===== src/rtl/trap_ctrl.sv =====
`default_nettype none
// +----------------------------------------------------------------------------+
// | trap_ctrl : machine-mode trap entry / mret sequencer in front of csr_regfile |
// | rev 1.0                                                                      |
// +----------------------------------------------------------------------------+
module trap_ctrl #(
  parameter int DATA_W = 32,
  parameter bit IRQ_EN = 1'b1
) (
  input  logic              clk,
  input  logic              rst,
  input  logic              ex_csr_we_i,
  input  logic [11:0]       ex_csr_waddr_i,
  input  logic [DATA_W-1:0] ex_csr_wdata_i,
  input  logic              ex_valid_i,
  input  logic [DATA_W-1:0] ex_pc_i,
  input  logic              ex_ecall_i,
  input  logic              ex_ebreak_i,
  input  logic              ex_illegal_i,
  input  logic              ex_mret_i,
  input  logic              irq_timer_i,
  input  logic              irq_ext_i,
  input  logic [DATA_W-1:0] mstatus_i,
  input  logic [DATA_W-1:0] mie_i,
  input  logic [DATA_W-1:0] mtvec_i,
  input  logic [DATA_W-1:0] mepc_i,
  output logic              csr_we_o,
  output logic [11:0]       csr_waddr_o,
  output logic [DATA_W-1:0] csr_wdata_o,
  output logic              hold_o,
  output logic              jump_o,
  output logic [DATA_W-1:0] jump_addr_o,
  output logic              busy_o
);

  localparam logic [11:0] ADDR_MSTATUS = 12'h300;
  localparam logic [11:0] ADDR_MEPC    = 12'h341;
  localparam logic [11:0] ADDR_MCAUSE  = 12'h342;

  localparam int MIE_BIT  = 3;
  localparam int MPIE_BIT = 7;
  localparam int MTIE_BIT = 7;
  localparam int MEIE_BIT = 11;

  localparam logic [DATA_W-1:0] CAUSE_ILLEGAL = DATA_W'(2);
  localparam logic [DATA_W-1:0] CAUSE_EBREAK  = DATA_W'(3);
  localparam logic [DATA_W-1:0] CAUSE_ECALL   = DATA_W'(11);
  localparam logic [DATA_W-1:0] CAUSE_IRQ_EXT = {1'b1, {(DATA_W-5){1'b0}}, 4'hB};
  localparam logic [DATA_W-1:0] CAUSE_IRQ_TMR = {1'b1, {(DATA_W-5){1'b0}}, 4'h7};

  typedef enum logic [2:0] {
    IDLE      = 3'd0,
    T_MEPC    = 3'd1,
    T_MCAUSE  = 3'd2,
    T_MSTATUS = 3'd3,
    T_JUMP    = 3'd4,
    R_MSTATUS = 3'd5,
    R_JUMP    = 3'd6
  } state_e;

  state_e            state_q, state_d;
  logic [DATA_W-1:0] cause_q, cause_d;
  logic [DATA_W-1:0] epc_q, epc_d;

  logic              irq_ext_take;
  logic              irq_tmr_take;
  logic              evt;
  logic              evt_is_mret;
  logic [DATA_W-1:0] evt_cause;
  logic [DATA_W-1:0] mstatus_trap;
  logic [DATA_W-1:0] mstatus_ret;

  // Only a handful of mie/mtvec bits are meaningful here.
  logic unused_taps;
  assign unused_taps = ^{mie_i, mtvec_i[1:0]};

  // Event detection and cause selection, highest priority first.
  always_comb begin
    irq_ext_take = IRQ_EN && mstatus_i[MIE_BIT] && mie_i[MEIE_BIT] && irq_ext_i;
    irq_tmr_take = IRQ_EN && mstatus_i[MIE_BIT] && mie_i[MTIE_BIT] && irq_timer_i;
    evt          = 1'b1;
    evt_is_mret  = 1'b0;
    evt_cause    = '0;
    if (ex_valid_i && ex_illegal_i) begin
      evt_cause = CAUSE_ILLEGAL;
    end else if (ex_valid_i && ex_ebreak_i) begin
      evt_cause = CAUSE_EBREAK;
    end else if (ex_valid_i && ex_ecall_i) begin
      evt_cause = CAUSE_ECALL;
    end else if (ex_valid_i && ex_mret_i) begin
      evt_is_mret = 1'b1;
    end else if (irq_ext_take) begin
      evt_cause = CAUSE_IRQ_EXT;
    end else if (irq_tmr_take) begin
      evt_cause = CAUSE_IRQ_TMR;
    end else begin
      evt = 1'b0;
    end
  end

  always_comb begin
    mstatus_trap           = mstatus_i;
    mstatus_trap[MPIE_BIT] = mstatus_i[MIE_BIT];
    mstatus_trap[MIE_BIT]  = 1'b0;
    mstatus_ret            = mstatus_i;
    mstatus_ret[MIE_BIT]   = mstatus_i[MPIE_BIT];
    mstatus_ret[MPIE_BIT]  = 1'b1;
  end

  always_comb begin
    state_d     = state_q;
    cause_d     = cause_q;
    epc_d       = epc_q;
    csr_we_o    = 1'b0;
    csr_waddr_o = '0;
    csr_wdata_o = '0;
    hold_o      = 1'b1;
    jump_o      = 1'b0;
    jump_addr_o = '0;
    busy_o      = (state_q != IDLE);

    case (state_q)
      IDLE: begin
        if (evt) begin
          // The EX instruction is flushed, so its CSR write is dropped.
          epc_d   = ex_pc_i;
          cause_d = evt_cause;
          state_d = evt_is_mret ? R_MSTATUS : T_MEPC;
        end else begin
          hold_o      = 1'b0;
          csr_we_o    = ex_csr_we_i;
          csr_waddr_o = ex_csr_waddr_i;
          csr_wdata_o = ex_csr_wdata_i;
        end
      end
      T_MEPC: begin
        csr_we_o    = 1'b1;
        csr_waddr_o = ADDR_MEPC;
        csr_wdata_o = epc_q;
        state_d     = T_MCAUSE;
      end
      T_MCAUSE: begin
        csr_we_o    = 1'b1;
        csr_waddr_o = ADDR_MCAUSE;
        csr_wdata_o = cause_q;
        state_d     = T_MSTATUS;
      end
      T_MSTATUS: begin
        csr_we_o    = 1'b1;
        csr_waddr_o = ADDR_MSTATUS;
        csr_wdata_o = mstatus_trap;
        state_d     = T_JUMP;
      end
      T_JUMP: begin
        jump_o      = 1'b1;
        jump_addr_o = {mtvec_i[DATA_W-1:2], 2'b00};
        state_d     = IDLE;
      end
      R_MSTATUS: begin
        csr_we_o    = 1'b1;
        csr_waddr_o = ADDR_MSTATUS;
        csr_wdata_o = mstatus_ret;
        state_d     = R_JUMP;
      end
      R_JUMP: begin
        jump_o      = 1'b1;
        jump_addr_o = mepc_i;
        state_d     = IDLE;
      end
      default: begin
        state_d = IDLE;
      end
    endcase

    // Keep every output quiet while reset is held, even mid-sequence.
    if (rst) begin
      csr_we_o    = 1'b0;
      csr_waddr_o = '0;
      csr_wdata_o = '0;
      hold_o      = 1'b0;
      jump_o      = 1'b0;
      jump_addr_o = '0;
      busy_o      = 1'b0;
    end
  end

  always_ff @(posedge clk) begin
    if (rst) begin
      state_q <= IDLE;
      cause_q <= '0;
      epc_q   <= '0;
    end else begin
      state_q <= state_d;
      cause_q <= cause_d;
      epc_q   <= epc_d;
    end
  end

endmodule
`default_nettype wire

===== config.mk =====
export PLATFORM = asap7
export DESIGN_NAME = trap_ctrl
export DESIGN_NICKNAME = d
export VERILOG_FILES = /design/src/rtl/trap_ctrl.sv
export SDC_FILE = /design/constraint.sdc
export NUM_CORES = 1
export LEC_CHECK = 0
export BUFFER_PORTS_ARGS = -buffer_cell BUFx2_ASAP7_75t_R
export CAP_MARGIN = 10
export CELL_PAD_IN_SITES_DETAIL_PLACEMENT = 0
export CELL_PAD_IN_SITES_GLOBAL_PLACEMENT = 1
export CORE_MARGIN = 1
export CORE_UTILIZATION = 25
export CORNER = BC
export CTS_CLUSTER_SIZE = 14
export DETAILED_ROUTE_END_ITERATION = 10
export HOLD_SLACK_MARGIN = 2.0
export PLACE_DENSITY = 0.82
export SETUP_SLACK_MARGIN = 40.0
export SYNTH_ARGS = -nofsm -noshare
export SYNTH_HDL_FRONTEND = slang
export SYNTH_SLANG_ARGS = --single-unit

===== constraint.sdc =====
# times in ps, capacitances in fF
create_clock -name clk -period 530 [get_ports clk]
set_input_delay 53 -clock clk [delete_from_list [all_inputs] [get_ports clk]]
set_output_delay 53 -clock clk [all_outputs]
set_load 5 [all_outputs]

# Word level (Yosys, flattened, before mapping)
# Index checks and enable logic that the tools add are counted.
# Widths: inputs -> output; s select.
[word_totals]
memories = 0
word_cells = 60
romBits = 0
ramBits = 0
ff_bits = 67
latchBits = 0
[op_classes]
eq_ne = 7
n_reduce_logical = 14
n_bitwise = 0
addsub = 0
n_div = 0
n_lt_le_gt_ge = 0
shift = 0
multipliers = 0
mux = 36
[op_table]
columns = ["op", "count"]
rows = [
  ["$mux 32", 9],
  ["$pmux 32 s5", 1],
  ["$pmux 32 s2", 1],
  ["$pmux 12 s4", 1],
  ["$mux 12", 2],
  ["$mux 1", 18],
  ["$pmux 3 s5", 1],
  ["$eq 3x3->1 const B", 3],
  ["$logic_and 1x1->1", 8],
  ["$eq 3x2->1 const B", 2],
  ["$mux 3", 2],
  ["$reduce_or 2->1", 2],
  ["$reduce_or 4->1", 1],
  ["$eq 3x1->1 const B", 1],
  ["$logic_not 3->1", 1],
  ["$reduce_bool 3->1", 1],
  ["$ne 2x2->1 const B", 1],
  ["$pmux 1 s2", 1],
  ["$reduce_and 2->1", 1],
]

# Logic depth before layout (Yosys ltp)
# Gate-level depths: netlist (run 1).
[logic_depth]
word_depth = 11
ltp_mapped = 8
depth_no_buf = 5

# Worst setup path after synthesis (run 1)
# Ideal clock, no wire load.
[synth_timing]
kind = "input -> output"
start = "input port rst"
end = "output port jump_addr_o[11]"
t_required_ps = 477.0
slack_ps = 279.5
path_stages = 7
arrival_time_ps = 197.5
cell_sequence = "BUFx3 > INVx2 > AND3x1 > BUFx3 > AND2x2 > BUFx2 > AO22x1"
[synth_via]
elab_chain_len = 1
[synth_rtl]
columns = ["item", "line_no", "text"]
rows = [
  ["from (decl)", "11", "input logic rst,"],
  ["$mux 32", "176", "if (rst) begin"],
  ["to (decl)", "32", "output logic [DATA_W-1:0] jump_addr_o,"],
]
# Every way passes these cells.

# Worst setup path in the final report (run 1)
[layout_timing]
start = "input port rst"
end = "output port jump_addr_o[10]"
# Same word-level chain as after synthesis.

==> impl_metrics.toml, run 1 <==
[hold_path]
holdPathStages = 2
holdCritPathClass = "input port to flop"

[power_and_ir_drop]
pwr-share-comb_pct = 46.2
p_sw_mw = 0.151
pwr-share-clk_pct = 17.4
intPower_mw = 0.269
vdd_ir_drop_max_v = 0.00132
power.share.switching_pct = 36.0
p_leak_nw = 39.5
power_frac_seq_pct = 36.4
power_density_mw_per_mm2 = 6520

[global_route]
grt_max_degree = 72
first_global_vias = 4746
overflow = 0
grt_usage_pct = 7.51
grt_pass1_wl_mm = 2.35

[cells_and_area]
antenna_cells = 0
drive_gt1_share_pct = 61.4
nNetsFinal = 819
synthToLayoutAreaGrowth_pct = 41.3
fin_util_pct = 36.2
fill_cells = 904
final_cells = 704

[cts]
cts_root_buffer = "BUFx4"
cts.clk_slew.worst_paths_ps = 19
clkLatencyLatePin_ps = 42
cts_hold_buf = 0
cts_resized = 0
numCtsBuffers = 5
htreeDepth = 2
cts_tree = "built"
clock_sinks = 40
cts_buffer_depth = 2
cts_setup_buffers = 0

[floorplanning]
die_y_microns = 15.5
core_sq_um = 178
ios = 294
initial_core_util_pct = 25.6
die_w_microns = 15.5
die-area_sq_um = 240
rows = 49

[worst_setup_path]
crit_path_end_kind = "output port"
r2r_cells = 5
required_ps = 477
path_max_fanout = 50
cpMaxStageDelayCell = "BUFx3"
cp-start-kind = "input port"
cp_top_family = "buffers and inverters"
path_class = "input port to output port"
slowest_delay_ps = 42
worstPathCellList = "BUFx2, INVx2, BUFx3, AND3x1, AND2x2, AO22x1, BUFx2"
cp.depth = 7
cp.arrival_ps = 315
crit_top_cell = "BUFx2"
crit_buf_inv = 4
r2r_slack_ps = 206

[route]
drt-initial-drc-count = 118
wire_per_inst_microns = 2.20
drtAntennaViolNets = 0
drtPass1Iterations = 4
viasPerCell = 6.78
drc = 0
wl_mm = 1.55
via_count = 4775

[placed_design]
place_ws_ps = 177
dpl.cell_count = 696
port_buffers = 261
place_congestion = 0.597
hpwl_mm = 1.23

[logic_synthesis]
synthTopCellsByArea = "DFFHQNx1 26%, OA211x2 9.7%, NAND2x1 9.2%, AO22x1 8.6%, AO22x2 8.0%"
yosys_warnings = 1
synth_cell_types = 31
synth_compound_area_share_pct = 40.9
synth_nets = 589
yosysSeqAreaShare_pct = 25.6
synth_xor_area_share_pct = 0.704
ys_ff_latch = 40
synth_top_cell_by_area = "DFFHQNx1"
yosysTopAreaCellShare_pct = 25.6
synth.most_common_cell = "NAND2x1"
netlist_top_cells_count = "48 x NAND2x1, 40 x DFFHQNx1, 38 x OA211x2"
synth_area_sq_um = 45.6
synth_fa_ha_area_share_pct = 0
async_flop_share_pct = 0
synth-simple-area-share_pct = 20.2
synthFlopType = "DFFHQNx1"
syn_inst = 375
synth_comb_area_leader = "compound AO/OA/AOI/OAI gates"
syn_avg_cell_area_sq_um = 0.122

[sta]
min_period_over_period_pct = 69.4
drv_slew = 0
max_clock_freq_mhz = 2720
slew_headroom_pct = 5.06
tns_ps = 0
setup_viol = 0
hold_violations = 0
holdWs_ps = 28.2
fin_worst_skew_ps = 2.37
grt_setup_unrepaired = "no"
period_needed_ps = 368
setup_ws_ps = 162
tightest_slew_ps = 304

[flow_run]
maxCapViolCount = 0

[run_status]
status = "completed"
## state kept, by name, summed over array words and instances, names as in the netlist
register  cells
cause_q       5
state_q       3
epc_q        32
## metal layers
layer	global-route usage (%)	share of wire, %	wire [microns]	vias to the layer above
M1	-	-	-	1847
M2	15.6	36	559	2355
M3	13.2	42	643	387
M4	2.95	10	156	186
M5	5.48	12	191	0
M6	0	0	0	0
M7	0	0	0	-
## placed cells by master (no fill, tap or decap), types with 2 or more instances in the layout
cell type	synthesis	layout
OAI21x1	6	6
AND4x1	4	4
OR2x2	5	5
BUFx2	20	261
BUFx4	0	5
OR3x1	3	3
AO32x1	29	29
AND2x2	23	23
AO22x1	30	30
AO21x1	17	16
OR4x1	6	6
OA21x2	3	3
NAND2x1	48	48
INVx1	37	37
BUFx4f	1	2
INVx2	3	3
AO22x2	25	25
AND3x1	6	6
OA211x2	38	38
AOI21x1	2	2
NOR2x1	3	3
XOR2x2	2	2
DFFHQNx1	40	40
## logic make-up (layout without fill, tap and decap cells)
family	after synthesis	count (layout)
AOI/OAI and AO/OA	153	153
xor gates and xnor gates	2	2
buffers and inverters	79	310
DFF	40	40
and+or+nand+nor	101	101
## layout make-up
cell class / count / area, sq um / share of cell area [%]
multi-input combinational: 256 / 28.2 / 43.7
inverter: 40 / 1.79 / 2.78
clock inverter: 1 / 0.0729 / 0.113
sequential: 40 / 11.7 / 18.1
clock buffer: 7 / 0.744 / 1.15
tap: 98 / 2.86 / 4.44
timing repair buffer: 262 / 19.1 / 29.7
## path summary, 6_finish.rpt
kind	from	endpoint
hold / removal	ex_pc_i[24]	epc_q[24]$_SDFFE_PP0P_
setup reg to reg	state_q[1]$_SDFFE_PP0P_	cause_q[0]$_SDFFE_PP0P_
hold reg to reg	cause_q[1]$_SDFFE_PP0P_	cause_q[1]$_SDFFE_PP0P_
setup / recovery	rst	jump_addr_o[10]
## per-stage QoR
stage	power, mW	area (sq um)
6_report	0.420	64.4
2_1_floorplan	0.305	45.6
3_5_place_dp	0.349	63.6
4_1_cts	0.421	64.4
3_3_place_gp	0.347	63.6
5_1_grt	0.433	64.4
## power groups by stage
stage / combinational [mW] / clock (mW) / sequential, mW
floorplan: 0.151 / 0 / 0.153
global placement: 0.190 / 0 / 0.157
detailed placement: 0.192 / 0 / 0.157
CTS: 0.193 / 0.0749 / 0.153
global route: 0.201 / 0.0780 / 0.154
finish: 0.194 / 0.0731 / 0.153
Power figures use the tool's default switching activity.
==> run 2, diff against run 1 <==
==> constraint.sdc (replaced) <==
# times in ps, capacitances in fF
create_clock -name clk -period 380 [get_ports clk]
set_input_delay 38 -clock clk [delete_from_list [all_inputs] [get_ports clk]]
set_output_delay 38 -clock clk [all_outputs]
set_load 5 [all_outputs]
==> run 2 against run 1 <==
  * Cell area up 0.95%
  * Via count up 1.7%
  * Final cell count up 0.43%
  * Worst hold slack worse by 15 ps
  * Sequential power up 40%
  * Global-route usage about the same
  * Clock skew up 0.31 ps
  * Combinational power up 37%
  * Critical endpoint is now csr_wdata_o[26]
==> impl_metrics.toml, run 2 (synthesis gave the netlist of run 1 again) <==
[run_status]
status = "completed"

[route]
via_count = 4856
m3WireLength_microns = 674
drt-initial-drc-count = 100
wl_m4_microns = 167
drtPass1Iterations = 4
drtAntennaViolNets = 0
drc = 0
highest_layer = "M5"
wl_m2_microns = 576
viasPerCell = 6.87
wire_per_inst_microns = 2.28
wl_mm = 1.61

[global_route]
first_global_vias = 4818
grt_pass1_wl_mm = 2.36
overflow = 0
grt_max_degree = 66
grt_usage_pct = 7.56

[floorplanning]
die-area_sq_um = 240
rows = 49
die_w_microns = 15.5
ios = 294
initial_core_util_pct = 25.6
die_y_microns = 15.5
core_sq_um = 178

[cts]
clock_sinks = 40
cts_buffer_depth = 2
cts_tree = "built"
cts_root_buffer = "BUFx4"
cts_hold_buf = 0
htreeDepth = 2
numCtsBuffers = 5
cts_resized = 0
cts.clk_slew.worst_paths_ps = 20
clkLatencyLatePin_ps = 43
cts_setup_buffers = 0

[worst_setup_path]
cpMaxStageDelayCell = "DFFHQNx1"
path_class = "flop to output port"
path_max_fanout = 22
slowest_delay_ps = 79
cp.arrival_ps = 290
worstPathCellList = "AND3x4, AND4x1, AO22x2, BUFx2"
cp-start-kind = "flop"
required_ps = 342
crit_path_end_kind = "output port"
crit_buf_inv = 1
cp_top_family = "simple AND/OR/NAND/NOR gates"

[power_and_ir_drop]
vdd_ir_drop_max_v = 0.00196
p_sw_mw = 0.216
intPower_mw = 0.390
pwr-share-clk_pct = 21.1
power.share.switching_pct = 35.6
pwr-share-comb_pct = 43.7
power_frac_seq_pct = 35.2
p_leak_nw = 40.1
power_density_mw_per_mm2 = 9330

[sta]
drv_slew = 0
tightest_slew_ps = 132
tns_ps = 0
fin_worst_skew_ps = 2.68
min_period_over_period_pct = 86.4
hold_violations = 0
setup_viol = 0
grt_setup_unrepaired = "no"
period_needed_ps = 328
max_clock_freq_mhz = 3040
slew_headroom_pct = 58.8

[cells_and_area]
nNetsFinal = 822
synthToLayoutAreaGrowth_pct = 42.7
largest_register = "epc_q"
mostFrequentLayoutCells = "261 x BUFx2, 48 x NAND2x1, 40 x DFFHQNx1"
post-route-cell-area_sq_um = 65.0
antenna_cells = 0
top_regs = "epc_q: 32 flops, cause_q: 5 flops, state_q: 3 flops"
final_common_cell = "BUFx2"
drive_gt1_share_pct = 61.6
largest_reg_flops = 32

[placed_design]
placed_area_sq_um = 63.8
port_buffers = 261
hpwl_mm = 1.25
place_congestion = 0.595

[flow_run]
maxCapViolCount = 0

[hold_path]
holdCritPathClass = "input port to flop"
==> run 2: cell types whose count changed in the layout (fill, tap and decap cells not counted) <==
cell	delta
BUFx12	+2
BUFx4f	-2
AND4x1	+1
BUFx3	+1
BUFx6f	+1
INVx1	-1
INVx2	+1
INVx3	-1
INVx5	+1
==> run 2: layer usage <==
layer  vias to the layer above  global-route usage [%]
M7                           -                       0
M3                         387                    13.2
M4                         186                    3.08
M2                        2427                    15.5
M1                        1856                       -
M5                           0                    5.67
M6                           0                       0
==> run 2: power by group through the flow <==
stage          sequential (mW)  combinational, mW  clock [mW]
2_1_floorplan            0.214              0.211           0
3_3_place_gp             0.219              0.261           0
3_5_place_dp             0.219              0.263           0
4_1_cts                  0.213              0.264       0.130
5_1_grt                  0.215              0.277       0.135
6_report                 0.214              0.265       0.128
==> run 2: area by class of cell <==
class	count	area, sq um
Inverter	40	1.81
Fill cell	909	113
Timing Repair Buffer	264	19.3
Clock inverter	1	0.102
Sequential cell	40	11.7
Tap cell	98	2.86
Multi-Input combinational cell	257	28.3
Clock buffer	7	0.977
==> run 2: worst paths after layout <==
kind / start / endpoint / slack [ps] / cells past startpoint
setup / recovery: state_q[1]$_SDFFE_PP0P_ / csr_wdata_o[26] / 52 / 4
hold / removal: ex_pc_i[31] / epc_q[31]$_SDFFE_PP0P_ / 14 / 2
setup reg to reg: state_q[1]$_SDFFE_PP0P_ / epc_q[6]$_SDFFE_PP0P_ / 104 / 6
hold reg to reg: cause_q[1]$_SDFFE_PP0P_ / cause_q[1]$_SDFFE_PP0P_ / 42 / 1
==> run 2: metrics by stage <==
stage	utilization (%)	hold slack (ps)	std cells	power [mW]	setup slack, ps
final	36.6	13.5	707	0.607	51.5
after global placement	35.9	42.2	698	0.480	95.2
after global routing	36.6	10.5	707	0.627	42.0
after detailed placement	35.9	41.3	698	0.483	92.2
after floorplan	-	39.7	375	0.425	160
after CTS	36.5	12.1	706	0.608	42.9
==> run 2: worst register-to-register path, delay by kind of cell (launching register included) <==
kind | cells | stage delay, ps
compound gates | 2 | 61
simple gates | 2 | 73
flops | 1 | 79
buf+inv | 2 | 55
==> run 3, diff against run 2 <==
--- a/config.mk
+++ b/config.mk
@@ -5,7 +5,7 @@
 export SDC_FILE = /design/constraint.sdc
 export NUM_CORES = 1
 export LEC_CHECK = 0
-export BUFFER_PORTS_ARGS = -buffer_cell BUFx2_ASAP7_75t_R
+export BUFFER_PORTS_ARGS = -buffer_cell BUFx4_ASAP7_75t_R
 export CAP_MARGIN = 10
 export CELL_PAD_IN_SITES_DETAIL_PLACEMENT = 0
 export CELL_PAD_IN_SITES_GLOBAL_PLACEMENT = 1
==> run 3 against run 2 <==
  * Largest power group unchanged
  * Critical path depth increased by 1
  * Sequential power about the same
  * Sequential cell count unchanged
  * Routed wire length increased by 2.5%
  * Combinational power increased by 14%
  * Critical path type unchanged
  * Via count decreased by 0.35%
  * Non-clock buffer count increased by 1
==> impl_metrics.toml, run 3 (synthesis gave the netlist of run 1 again) <==
[run_status]
status = "completed"

[route]
wl_mm = 1.65
via_count = 4839
viasPerCell = 6.83
drt-initial-drc-count = 138
drtPass1Iterations = 4
drc = 0
drtAntennaViolNets = 0
wire_per_inst_microns = 2.33

[sta]
min_period_over_period_pct = 82.9
fin_worst_skew_ps = 2.08
slew_headroom_pct = 60.8
grt_setup_unrepaired = "no"
holdWs_ps = 14.8
hold_violations = 0
period_needed_ps = 315
tightest_slew_ps = 125
drv_slew = 0
setup_viol = 0
max_clock_freq_mhz = 3180
setup_ws_ps = 65.2
tns_ps = 0

[global_route]
first_global_vias = 4809
use_m3_pct = 13.9
grt_usage_pct = 7.90
overflow = 0
grt_max_degree = 48
use_m4_pct = 3.25
use_m2_pct = 16.2
gr-max-usage-layer = "M2"
grt_pass1_wl_mm = 2.47

[floorplanning]
rows = 49
die_y_microns = 15.5
die_w_microns = 15.5
core_sq_um = 178
ios = 294
initial_core_util_pct = 25.6
die-area_sq_um = 240

[cells_and_area]
final_common_cell = "BUFx4"
synthToLayoutAreaGrowth_pct = 58.9
top_regs = "epc_q: 32 flops, cause_q: 5 flops, state_q: 3 flops"
mostFrequentLayoutCells = "266 x BUFx4, 48 x NAND2x1, 40 x DFFHQNx1"
largest_register = "epc_q"
post-route-cell-area_sq_um = 72.4
drive_gt1_share_pct = 61.8
nNetsFinal = 823
largest_reg_flops = 32
antenna_cells = 0

[power_and_ir_drop]
vdd_ir_drop_max_v = 0.00209
power_density_mw_per_mm2 = 8520
intPower_mw = 0.405
power_frac_seq_pct = 34.6
p_leak_nw = 48.5
pwr-share-clk_pct = 16.4
pwr-share-comb_pct = 49.0
p_sw_mw = 0.212
power.share.switching_pct = 34.4

[worst_setup_path]
path_max_fanout = 26
crit_buf_inv = 2
worstPathCellList = "INVx1, AND3x1, AND2x2, AO22x1, BUFx4"
cpMaxStageDelayCell = "DFFHQNx1"
cp_top_family = "simple AND/OR/NAND/NOR gates"
path_class = "flop to output port"
cp-start-kind = "flop"
required_ps = 342
cp.arrival_ps = 277
crit_path_end_kind = "output port"
slowest_delay_ps = 74

[cts]
cts.clk_slew.worst_paths_ps = 18
htreeDepth = 2
clock_sinks = 40
clkLatencyLatePin_ps = 42
cts_buffer_depth = 2
cts_setup_buffers = 0
cts_tree = "built"
cts_root_buffer = "BUFx4"
numCtsBuffers = 5

[hold_path]
holdCritPathClass = "input port to flop"

[flow_run]
maxCapViolCount = 0

[placed_design]
place_ws_ps = 90.7
place_congestion = 0.591
hpwl_mm = 1.31
placed_area_sq_um = 71.5
port_buffers = 261
==> run 3: cell count changes in the layout (fill, tap and decap cells not counted) <==
cell    change
BUFx2     -261
BUFx4     +261
BUFx12      -2
BUFx3       +2
BUFx4f      +2
AND4x1      -1
AND4x2      +1
BUFx6f      -1
INVx3       +1
INVx5       -1
==> run 3: area by class of cell <==
type / instances / area [sq um]
clock buffer: 7 / 0.744
clock inverter: 1 / 0.0729
fill: 883 / 105
inverter: 40 / 1.81
multi-input combinational: 257 / 28.3
sequential: 40 / 11.7
tap: 98 / 2.86
timing repair buffer: 265 / 27.0
==> run 3: power by group through the flow <==
stage / Clock (mW) / Combinational, mW / Sequential, mW
after floorplan: 0 / 0.211 / 0.214
after global placement: 0 / 0.299 / 0.219
after detailed placement: 0 / 0.302 / 0.219
after CTS: 0.104 / 0.303 / 0.214
after global routing: 0.109 / 0.315 / 0.215
final: 0.101 / 0.302 / 0.214
==> run 3: metal layers <==
| metal | share of wire [%] | up-vias | routed length (microns) |
|---|---|---|---|
| M1 | - | 1858 | - |
| M2 | 36 | 2403 | 594 |
| M3 | 42 | 378 | 692 |
| M4 | 9.6 | 198 | 158 |
| M5 | 12 | 2 | 205 |
| M6 | 0 | 0 | 0 |
| M7 | 0 | - | 0 |
==> run 3: worst paths after layout <==
kind,startpoint,end,slack (ps),cells after the start
min,rst,state_q[1]$_SDFFE_PP0P_,15,2
max,state_q[2]$_SDFFE_PP0P_,jump_addr_o[17],65,5
min reg2reg,cause_q[1]$_SDFFE_PP0P_,cause_q[1]$_SDFFE_PP0P_,44,1
max reg2reg,state_q[1]$_SDFFE_PP0P_,cause_q[2]$_SDFFE_PP0P_,138,6
==> run 3: through the flow <==
step           cells  util [%]  total power [mW]
2_1_floorplan    375         -             0.425
3_3_place_gp     699      40.2             0.519
3_5_place_dp     699      40.2             0.522
4_1_cts          707      40.6             0.620
5_1_grt          708      40.7             0.639
6_report         708      40.7             0.617
==> run 3: what timing repair did <==
action / CTS / global route
setup endpoints to repair: 0 / 66
hold endpoints to repair: 0 / 0
hold buffers: 0 / 0
resized for setup: 0 / 2
==> run 3: worst reg2reg max path, stage by stage (launching register included) <==
cell	delay [ps]
DFFHQNx1	75
AND3x4	48
INVx2	11
AO21x2	14
BUFx3	40
AO32x1	32
AND2x2	15
